[src/rtl/product_accumulator.sv]
// Accumulates a stream of unsigned products into a wide running sum and
// presents sum, term count and sticky overflow on a valid/ready result port.
//
// Ports:
//   clk, rst                 rising-edge clock, synchronous active-high reset
//   in_valid/in_ready        input beat handshake
//   in_product, in_last      product to add, final-term marker
//   out_valid/out_ready      result handshake
//   out_sum                  frame sum mod 2**ACC_W
//   out_count                number of terms in the frame (1..MAX_TERMS)
//   out_overflow             sum carried out of the top bit during the frame
module product_accumulator #(
    parameter int PROD_W    = 32,
    parameter int ACC_W     = 40,
    parameter int MAX_TERMS = 256,
    localparam int CNT_W    = $clog2(MAX_TERMS + 1)
) (
    input  logic              clk,
    input  logic              rst,
    input  logic              in_valid,
    output logic              in_ready,
    input  logic [PROD_W-1:0] in_product,
    input  logic              in_last,
    output logic              out_valid,
    input  logic              out_ready,
    output logic [ACC_W-1:0]  out_sum,
    output logic [CNT_W-1:0]  out_count,
    output logic              out_overflow
);

    localparam int SUM_W = ACC_W + 1;

    typedef enum logic {
        ACCUM = 1'b0,
        HOLD  = 1'b1
    } state_e;

    state_e             r_state;
    state_e             w_next_state;

    logic [ACC_W-1:0]   r_acc;
    logic [CNT_W-1:0]   r_cnt;
    logic               r_ovf;

    logic [ACC_W-1:0]   r_out_sum;
    logic [CNT_W-1:0]   r_out_count;
    logic               r_out_ovf;

    logic               w_in_ready;
    logic               w_accept;
    logic               w_term;
    logic [SUM_W-1:0]   w_sum;
    logic               w_carry;
    logic [CNT_W-1:0]   w_cnt_inc;

    always_comb begin
        w_next_state = r_state;
        w_in_ready   = 1'b0;
        w_accept     = 1'b0;
        w_term       = 1'b0;
        // One extra bit on the adder exposes the carry-out for the sticky flag.
        w_sum        = {1'b0, r_acc} + SUM_W'(in_product);
        w_carry      = w_sum[ACC_W];
        w_cnt_inc    = r_cnt + CNT_W'(1);

        unique case (r_state)
            ACCUM: begin
                w_in_ready = !rst;
                w_accept   = in_valid && w_in_ready;
                // Frame closes on in_last or when this beat fills the frame.
                w_term     = w_accept &&
                             (in_last || (w_cnt_inc == CNT_W'(MAX_TERMS)));
                if (w_term) begin
                    w_next_state = HOLD;
                end
            end
            HOLD: begin
                if (out_ready) begin
                    w_next_state = ACCUM;
                end
            end
            default: begin
                w_next_state = ACCUM;
            end
        endcase
    end

    always_ff @(posedge clk) begin
        if (rst) begin
            r_state <= ACCUM;
        end else begin
            r_state <= w_next_state;
        end
    end

    always_ff @(posedge clk) begin
        if (rst) begin
            r_acc       <= '0;
            r_cnt       <= '0;
            r_ovf       <= 1'b0;
            r_out_sum   <= '0;
            r_out_count <= '0;
            r_out_ovf   <= 1'b0;
        end else if (w_accept) begin
            if (w_term) begin
                r_out_sum   <= w_sum[ACC_W-1:0];
                r_out_count <= w_cnt_inc;
                r_out_ovf   <= r_ovf | w_carry;
                r_acc       <= '0;
                r_cnt       <= '0;
                r_ovf       <= 1'b0;
            end else begin
                r_acc <= w_sum[ACC_W-1:0];
                r_cnt <= w_cnt_inc;
                r_ovf <= r_ovf | w_carry;
            end
        end
    end

    assign in_ready     = w_in_ready;
    // A result is pending exactly while the block sits in HOLD.
    assign out_valid    = (r_state == HOLD);
    assign out_sum      = r_out_sum;
    assign out_count    = r_out_count;
    assign out_overflow = r_out_ovf;

endmodule
[config.mk]
export PLATFORM = asap7
export DESIGN_NAME = product_accumulator
export DESIGN_NICKNAME = d
export VERILOG_FILES = /design/src/rtl/product_accumulator.sv
export SDC_FILE = /design/constraint.sdc
export NUM_CORES = 1
export LEC_CHECK = 0
export BUFFER_PORTS_ARGS = -buffer_cell BUFx2_ASAP7_75t_R
export CORE_MARGIN = 1.2
export CORE_UTILIZATION = 45
export CORNER = WC
export CTS_CLUSTER_DIAMETER = 5
export CTS_CLUSTER_SIZE = 25
export DETAILED_ROUTE_END_ITERATION = 10
export PLACE_DENSITY = 0.69
export SETUP_SLACK_MARGIN = 5.0
export SLEW_MARGIN = 20
export SYNTH_ARGS = -nofsm -noshare
export SYNTH_HDL_FRONTEND = slang
export SYNTH_SLANG_ARGS = --single-unit
[constraint.sdc]
# times in ps, capacitances in fF
create_clock -name clk -period 1140 [get_ports clk]
set_clock_uncertainty 5 [all_clocks]
set_input_delay 228 -clock clk [delete_from_list [all_inputs] [get_ports clk]]
set_output_delay 228 -clock clk [all_outputs]
set_load 0.5 [all_outputs]
==> flow_summary_export.csv, run 1 <==
group,metric,value,unit
run_status,status,"complete, no violations",
power_and_ir_drop,clkPwrFrac,0.302,
yosys,ys_seq_area_frac,0.272,
timing,worst_pin_slew,239,ps
yosys,syn_area,108,sq um
power_and_ir_drop,seq_power_share,0.443,
floorplanning,coreArea,234,sq um
final_layout,diodes,0,
clocking,hold_buffers,0,
yosys,ys_warn_count,1,
power_and_ir_drop,switching_share,0.297,
timing,setup_tns,0,ps
floorplanning,num_io_pins,89,
placement,gp_congestion,0.578,
setup_path,cp_max_fo,37,
yosys,syn_inst,900,
setup_path,cp.required,1233,ps
floorplanning,start_util,0.463,
setup_path,slowest_stage,"DFFHQNx1",
yosys,syn_avg_cell_area,0.120,sq um
placement,portBuffers,88,
timing,drv_slew,0,
global_routing,grt_max_degree,47,
detailed_routing,m2Wirelength,931,um
timing,fmax,1.25,GHz
min_path,hp-class,"reg -> reg",
final_layout,layout.area.seq,29.5,sq um
timing,hold_violations,0,
timing,final-setup-viol-count,0,
yosys,yosys-top-cells-count,"INVx1, DFFHQNx1, BUFx2, AO21x1, AND2x2",
yosys,synth_top_area_cell,"DFFHQNx1",
placement,numPlacedInstances,1028,
yosys,post-synth-top-count-cell,"INVx1",
timing,relSlewSlack,0.252,
power_and_ir_drop,p_comb_frac,0.255,
final_layout,layout-drive-gt1-share,0.410,
detailed_routing,dr.pass1.iters,4,
global_routing,grt_pass1_wl,3.61,mm
clocking,cts_setup_buffers,0,
setup_path,slowest_delay,141,ps
power_and_ir_drop,ir_worst_vdd,0.000656,V
clocking,ctsHtreeMaxLevel,3,
clocking,cts.clk_slew.worst_paths,52,ps
detailed_routing,detail-route-antenna-nets,0,
yosys,ys_seq_elements,101,
timing,rsz0062_at_grt,"no",
detailed_routing,num_vias,7957,
detailed_routing,route.m3.wl,1.13,mm
power_and_ir_drop,pwr_density_cell,1740,mW/mm^2
setup_path,crit_chain,"OR4x1 -> OR3x2 -> NOR2x2 -> AND2x4 -> AO21x2 -> NAND2x2 -> BUFx2 -> AO32x1",
clocking,cts_tree,"built",
yosys,ys.flop_type,"DFFHQNx1",
power_and_ir_drop,p_leak,1480,nW
global_routing,overflow,0,
floorplanning,die_area,321,sq um
setup_path,start_kind,"flop",
timing,min_period,802,ps
yosys,synth_top_area_share,0.272,
detailed_routing,vias_per_cell,7.61,
floorplanning,dieHeight,17.9,um
yosys,ys_async_sr_fraction,0,
final_layout,nNetsFinal,967,
yosys,synthDistinctLibCells,43,
timing,holdWs,80.7,ps
placement,dp_hpwl,1.68,mm
global_routing,track_usage,0.0858,
clocking,cts_buffers,9,
power_and_ir_drop,total_power,0.201,mW
clocking,cts_resized,0,
setup_path,path_delay_family,"simple AND/OR/NAND/NOR gates",
setup_path,crit_path_end_kind,"flop",
clocking,clk_latency,103,ps
global_routing,grt_pass1_vias,7221,
clocking,cts-root-buf,"BUFx4",
setup_path,critPathBufInv,1,
timing,period_share,0.703,
detailed_routing,postRouteWirelength,2.30,mm
setup_path,r2r_setup_slack,338,ps
detailed_routing,drc,0,
detailed_routing,drt-initial-drc-count,219,
yosys,ys_top_cells_by_area,"DFFHQNx1, XNOR2x2, AO21x1",
floorplanning,num_rows,56,
final_layout,area_delta_synth_final,6.58,%
setup_path,critical_path_class,"reg -> reg",
detailed_routing,wl_m4,180,um
power_and_ir_drop,switching_power,0.0597,mW
clocking,cts.sinks,101,
detailed_routing,route.detailed.wl_per_inst,2.20,um
final_layout,nFillCells,1236,
final_layout,stdcell_count,1046,
job,cap_violations,0,
floorplanning,die_w,17.9,um
clocking,clk_path_buf_depth,2,
power_and_ir_drop,intPower,0.140,mW
yosys,synth_nets,938,
final_layout,fin_util,0.494,
setup_path,cp.arrival,895,ps
final_layout,multi_input_area,67.7,sq um
[metrics by stage]
step / setup slack (ps) / area, sq um
6_report: 338 / 115
3_3_place_gp: 340 / 112
2_1_floorplan: 397 / 108
5_1_grt: 315 / 115
3_5_place_dp: 336 / 112
4_1_cts: 343 / 115
[cell type report]
class                   count  share of cell area
inverters                 112              0.0428
repair buffers             96              0.0620
clock buffers              12              0.0166
multi-input cells         609               0.587
clock inverters             4             0.00784
well taps                 112              0.0283
flip-flops and latches    101               0.256
[cells in the final DEF, fill, tap and decap left out, drive strengths merged, types with 3 or more instances in the layout]
cell    netlist  routed
OA211        43      43
MAJ           8       8
NOR2         35      35
INV         112     114
OR3          50      50
AO32         22      22
OR2          24      24
OA31          5       5
NOR3          3       3
AND3         36      36
BUF          78     108
AO221        12      12
OR4           6       6
AND4         19      19
XOR2         13      13
AO21         63      63
NAND3         6       6
AO22         12      12
AO211         5       5
DFFHQN      101     101
XNOR2        54      54
OAI22         4       4
AOI21        22      22
AND2         65      65
NAND2        28      28
OAI21        16      16
AOI211        7       7
OA21         43      43
[kinds of logic (layout without fill, tap and decap cells)]
group | after synthesis | count (layout) | share of synthesized area
buffers and inverters | 190 | 224 | 0.102
AOI/OAI and AO/OA | 260 | 260 | 0.281
xor gates and xnor gates | 67 | 67 | 0.0994
adders and majority gates | 9 | 9 | 0.0116
and+or+nand+nor | 273 | 273 | 0.233
DFF | 101 | 101 | 0.272
[worst paths after layout]
check,depth (start not counted),end,start
worst min register to register,1,out_sum[23]$_SDFFE_PP0P_,out_sum[23]$_SDFFE_PP0P_
worst max-delay path,8,out_sum[36]$_SDFFE_PP0P_,r_cnt[0]$_SDFFE_PP0P_
worst min-delay path,1,out_sum[23]$_SDFFE_PP0P_,out_sum[23]$_SDFFE_PP0P_
worst max register to register,8,out_sum[36]$_SDFFE_PP0P_,r_cnt[0]$_SDFFE_PP0P_
[state kept, by name, indices dropped and copies added (netlist names)]
name and cells:
out_count 9, out_overflow 1, out_sum 40, out_valid 1, r_acc 40, r_cnt 9, r_ovf 1
[power groups by stage]
stage	sequential [mW]	combinational, mW	clock (mW)
floorplan	0.0923	0.0438	0
global placement	0.0927	0.0509	0
detailed placement	0.0927	0.0508	0
CTS	0.0891	0.0511	0.0610
global route	0.0894	0.0538	0.0636
finish	0.0891	0.0513	0.0607
[worst reg2reg max path, stage delays in order, from the launching register on]
cell	delay, ps
DFFHQNx1	141
OR4x1	97
OR3x2	77
NOR2x2	31
AND2x4	42
AO21x2	119
NAND2x2	134
BUFx2	97
AO32x1	57
[per-layer routing]
layer | part of all wire | vias to the layer above | global-route usage
M3 | 0.49 | 414 | 0.175
M1 | - | 3140 | -
M4 | 0.078 | 76 | 0.0211
M5 | 0.026 | 0 | 0.0193
M2 | 0.40 | 4327 | 0.200
M7 | 0 | - | 0
M6 | 0 | 0 | 0
No activity file was read; power rests on OpenSTA's default activity.
==> run 2: changes to the inputs <==
--- a/config.mk
+++ b/config.mk
@@ -12,7 +12,7 @@
 export CTS_CLUSTER_DIAMETER = 5
 export CTS_CLUSTER_SIZE = 25
 export DETAILED_ROUTE_END_ITERATION = 10
-export PLACE_DENSITY = 0.69
+export PLACE_DENSITY = 0.71
 export SETUP_SLACK_MARGIN = 5.0
 export SLEW_MARGIN = 20
 export SYNTH_ARGS = -nofsm -noshare
==> constraint.sdc (replaced) <==
# times in ps, capacitances in fF
create_clock -name clk -period 710 [get_ports clk]
set_clock_uncertainty 5 [all_clocks]
set_input_delay 142 -clock clk [delete_from_list [all_inputs] [get_ports clk]]
set_output_delay 142 -clock clk [all_outputs]
set_load 0.5 [all_outputs]
==> flow_summary_export.csv, run 2 (same netlist as run 1, synthesis figures left out) <==
group,metric,value,unit
power_and_ir_drop,pwr_density_cell,2650,mW/mm^2
floorplanning,start_util,0.463,
timing,worst_pin_slew,223,ps
final_layout,layout-drive-gt1-share,0.418,
power_and_ir_drop,p_leak,1500,nW
global_routing,grt_pass1_wl,3.68,mm
clocking,hold_buffers,0,
floorplanning,dieHeight,17.9,um
global_routing,overflow,0,
setup_path,cp_max_fo,32,
clocking,cts_setup_buffers,0,
final_layout,stdcell_count,1059,
final_layout,final_common_cell,"INVx1",
setup_path,r2r_cells,8,
global_routing,grt_max_degree,59,
detailed_routing,postRouteWirelength,2.36,mm
detailed_routing,num_vias,8103,
power_and_ir_drop,ir_worst_vdd,0.000965,V
clocking,cts_buffers,9,
detailed_routing,detail-route-antenna-nets,0,
timing,rsz0062_at_grt,"no",
global_routing,grt_pass1_vias,7302,
timing,relSlewSlack,0.302,
placement,dp_hpwl,1.73,mm
detailed_routing,dr.pass1.iters,4,
placement,numPlacedInstances,1041,
timing,setup_tns,0,ps
setup_path,critical_path_class,"reg -> reg",
setup_path,r2r-end,"r_acc[31]$_SDFFE_PP0P_",
detailed_routing,route.detailed.wl_per_inst,2.23,um
min_path,min_from,"out_ready",
final_layout,fin_util,0.500,
global_routing,track_usage,0.0878,
setup_path,rr_startpoint,"r_cnt[2]$_SDFFE_PP0P_",
setup_path,start_kind,"flop",
run_status,status,"complete, no violations",
final_layout,diodes,0,
min_path,hp-class,"in -> reg",
placement,portBuffers,88,
power_and_ir_drop,total_power,0.310,mW
timing,final-setup-viol-count,0,
clocking,clk_path_buf_depth,2,
timing,period_share,0.950,
detailed_routing,vias_per_cell,7.65,
floorplanning,die_w,17.9,um
clocking,cts-root-buf,"BUFx4",
detailed_routing,drc,0,
floorplanning,die_area,321,sq um
floorplanning,num_io_pins,89,
placement,gp_congestion,0.571,
clocking,cts.sinks,101,
clocking,ctsHtreeMaxLevel,3,
min_path,whs_endpoint,"out_valid$_SDFF_PP0_",
clocking,clk_latency,105,ps
timing,hold_violations,0,
setup_path,r2r_setup_slack,36,ps
min_path,hold_depth,3,
setup_path,cp.required,786,ps
floorplanning,num_rows,56,
final_layout,nNetsFinal,980,
clocking,cts_resized,0,
setup_path,crit_path_end_kind,"flop",
timing,holdWs,67.5,ps
floorplanning,coreArea,234,sq um
timing,min_period,674,ps
final_layout,final_cell_mix,"INVx1, BUFx2, DFFHQNx1",
detailed_routing,drt-initial-drc-count,180,
job,cap_violations,0,
clocking,cts.clk_slew.worst_paths,58,ps
setup_path,cp.arrival,751,ps
timing,fmax,1.48,GHz
final_layout,area_delta_synth_final,8.01,%
clocking,cts_tree,"built",
timing,drv_slew,0,
[run 2: cell types whose count changed in the layout (fill, tap and decap cells not counted), sizes merged]
cell	delta
CKINVDC	+4
BUF	+10
INV	-1
[run 2: critical path: stages (launching register included)]
cell	delay, ps
DFFHQNx1	112
OR4x1	61
OR3x2	54
NOR2x2	30
AND2x4	43
AOI21x1	78
AND2x2	140
AND4x1	79
OA31x2	42
[run 2: where the power goes]
group,internal [mW],switching (mW)
sequential,0.139,0.00303
clock,0.0262,0.0573
combinational,0.0404,0.0419
total,0.206,0.102
[run 2: worst max path at each step]
| stage | from | end | slack (ps) | cells after the start |
|---|---|---|---|---|
| floorplan | in_product[0] | r_acc[30]$_SDFFE_PP0P_ | 53 | 12 |
| global placement | in_product[0] | out_sum[38]$_SDFFE_PP0P_ | 15 | 12 |
| detailed placement | in_product[0] | out_sum[38]$_SDFFE_PP0P_ | 10 | 12 |
| CTS | r_cnt[2]$_SDFFE_PP0P_ | r_acc[31]$_SDFFE_PP0P_ | 42 | 8 |
| global route | r_cnt[2]$_SDFFE_PP0P_ | r_acc[31]$_SDFFE_PP0P_ | 13 | 8 |
| finish | r_cnt[2]$_SDFFE_PP0P_ | r_acc[31]$_SDFFE_PP0P_ | 36 | 8 |
[run 2: area by class of cell]
type	instances	area, sq um
clock buffers	9	0.919
clock inverters	7	2.14
fillers	1260	117
inverters	112	4.93
multi-input cells	609	67.7
flip-flops and latches	101	29.5
well taps	112	3.27
repair buffers	109	8.44
[run 2: per-layer routing]
| layer | track usage | up-vias | routed length, um |
|---|---|---|---|
| M2 | 0.209 | 4432 | 966 |
| M4 | 0.0224 | 63 | 205 |
| M7 | 0 | - | 0 |
| M6 | 0 | 0 | 0 |
| M1 | - | 3166 | - |
| M3 | 0.176 | 442 | 1130 |
| M5 | 0.0190 | 0 | 59 |
[run 2: per-stage QoR]
stage / area [sq um] / setup slack (ps)
final: 117 / 35.7
after global routing: 117 / 13.2
after CTS: 116 / 41.9
after detailed placement: 113 / 9.81
after global placement: 113 / 15.0
after floorplan: 108 / 52.7
==> run 3: changes to the inputs <==
--- a/config.mk
+++ b/config.mk
@@ -18,3 +18,4 @@
 export SYNTH_ARGS = -nofsm -noshare
 export SYNTH_HDL_FRONTEND = slang
 export SYNTH_SLANG_ARGS = --single-unit
+export TNS_END_PERCENT = 20
==> constraint.sdc (replaced) <==
# times in ps, capacitances in fF
create_clock -name clk -period 710 [get_ports clk]
set_clock_uncertainty 5 [all_clocks]
set_input_delay 71 -clock clk [delete_from_list [all_inputs] [get_ports clk]]
set_output_delay 71 -clock clk [all_outputs]
set_load 0.5 [all_outputs]
==> flow_summary_export.csv, run 3 (same netlist as run 1, synthesis figures left out) <==
group,metric,value,unit
global_routing,grt_pass1_wl,3.65,mm
power_and_ir_drop,seq_power_share,0.465,
timing,min_period,660,ps
clocking,cts_buffers,9,
floorplanning,num_io_pins,89,
setup_path,cp.arrival,738,ps
setup_path,critical_path_class,"reg -> reg",
power_and_ir_drop,p_leak,1480,nW
detailed_routing,route.m3.wl,1.13,mm
timing,holdWs,13.5,ps
power_and_ir_drop,switching_share,0.318,
job,cap_violations,0,
placement,numPlacedInstances,1036,
run_status,status,"complete, no violations",
timing,period_share,0.930,
global_routing,grt_max_degree,59,
clocking,cts_tree,"built",
final_layout,final_common_cell,"INVx1",
final_layout,nNetsFinal,976,
power_and_ir_drop,intPower,0.208,mW
setup_path,crit_path_end,"out_sum[38]$_SDFFE_PP0P_",
timing,rsz0062_at_grt,"no",
floorplanning,num_rows,56,
placement,portBuffers,88,
detailed_routing,m2Wirelength,922,um
min_path,hp-class,"in -> reg",
detailed_routing,vias_per_cell,7.71,
detailed_routing,wl_m4,216,um
clocking,cts.clk_slew.worst_paths,52,ps
placement,dp_hpwl,1.72,mm
global_routing,overflow,0,
timing,hold_violations,0,
final_layout,layout-drive-gt1-share,0.416,
setup_path,rr_startpoint,"r_acc[0]$_SDFFE_PP0P_",
setup_path,startpoint,"r_acc[0]$_SDFFE_PP0P_",
detailed_routing,postRouteWirelength,2.32,mm
power_and_ir_drop,switching_power,0.0974,mW
timing,final-setup-viol-count,0,
final_layout,fin_util,0.495,
timing,relSlewSlack,0.344,
detailed_routing,dr.pass1.iters,4,
setup_path,r2r_cells,12,
final_layout,diodes,0,
clocking,clk_latency,103,ps
floorplanning,start_util,0.463,
floorplanning,die_w,17.9,um
detailed_routing,num_vias,8129,
detailed_routing,drt-initial-drc-count,213,
floorplanning,die_area,321,sq um
global_routing,track_usage,0.0865,
global_routing,grt_pass1_vias,7246,
power_and_ir_drop,ir_worst_vdd,0.000890,V
placement,gp_congestion,0.567,
setup_path,cp.required,788,ps
clocking,cts.sinks,101,
detailed_routing,top_layer_used,"M5",
setup_path,start_kind,"flop",
detailed_routing,route.detailed.wl_per_inst,2.20,um
timing,setup_tns,0,ps
timing,drv_slew,0,
power_and_ir_drop,pwr_density_cell,2650,mW/mm^2
floorplanning,dieHeight,17.9,um
setup_path,cp_max_fo,7,
placement,place_ws,58.8,ps
detailed_routing,drc,0,
power_and_ir_drop,clkPwrFrac,0.266,
clocking,cts-root-buf,"BUFx4",
final_layout,final_cell_mix,"INVx1, DFFHQNx1, BUFx2",
setup_path,crit_path_end_kind,"flop",
timing,postLayoutSetupSlackWorst,49.9,ps
setup_path,r2r-end,"out_sum[38]$_SDFFE_PP0P_",
clocking,clk_path_buf_depth,2,
timing,fmax,1.52,GHz
floorplanning,coreArea,234,sq um
timing,worst_pin_slew,210,ps
power_and_ir_drop,p_comb_frac,0.269,
setup_path,r2r_setup_slack,50,ps
detailed_routing,detail-route-antenna-nets,0,
clocking,ctsHtreeMaxLevel,3,
final_layout,stdcell_count,1055,
final_layout,area_delta_synth_final,6.92,%
==> run 3: cell count changes in the layout (fill, tap and decap cells not counted), sizes merged <==
cell     delta
CKINVDC     -3
BUF         -3
INV         +2
==> run 3: power by group through the flow <==
stage	clock network, mW	logic (mW)	registers [mW]
detailed placement	0	0.0817	0.148
finish	0.0814	0.0825	0.143
CTS	0.0822	0.0821	0.143
global route	0.0864	0.0867	0.143
floorplan	0	0.0697	0.148
global placement	0	0.0817	0.148
==> run 3: worst min path at each step <==
stage | slack, ps | startpoint | cells past startpoint | to
floorplan | 77 | out_sum[23]$_SDFFE_PP0P_ | 1 | out_sum[23]$_SDFFE_PP0P_
global placement | 80 | out_sum[23]$_SDFFE_PP0P_ | 1 | out_sum[23]$_SDFFE_PP0P_
detailed placement | 81 | out_sum[23]$_SDFFE_PP0P_ | 1 | out_sum[23]$_SDFFE_PP0P_
CTS | 9 | rst | 2 | r_acc[22]$_SDFFE_PP0P_
global route | 7 | in_last | 3 | out_count[8]$_SDFFE_PP0P_
finish | 14 | in_last | 3 | out_count[8]$_SDFFE_PP0P_
==> run 3: cell type report <==
cell class / instances / area (sq um)
Tap cell: 112 / 3.27
Inverter: 112 / 4.93
Clock inverter: 6 / 1.28
Sequential cell: 101 / 29.5
Fill cell: 1195 / 118
Clock buffer: 10 / 1.12
Timing Repair Buffer: 105 / 7.92
Multi-Input combinational cell: 609 / 67.7
==> run 3: routing by layer <==
metal | global-route usage | up-vias
M1 | - | 3158
M2 | 0.203 | 4448
M3 | 0.174 | 452
M4 | 0.0245 | 71
M5 | 0.0185 | 0
M6 | 0 | 0
M7 | 0 | -
==> run 3: worst max-delay path: stages (launching register included) <==
cell and delay (ps):
DFFHQNx1 95, INVx1 30, AND2x2 39, FAx1 33, INVx1 28, AO221x1 54
AND4x1 65, OA211x2 48, OR3x1 39, AO21x1 41, AO21x1 62, AND5x1 72
OR3x1 27
==> run 3: per-stage QoR <==
stage          power [mW]  area, sq um
6_report            0.306          116
5_1_grt             0.316          116
4_1_cts             0.307          115
3_5_place_dp        0.230          113
3_3_place_gp        0.230          113
2_1_floorplan       0.218          108
==> run 3: repair_timing <==
item	4_1_cts	5_1_grt
setup buffers	0	0
hold buffers	1	0
endpoints found under the hold margin	1	0
resized for setup	0	0
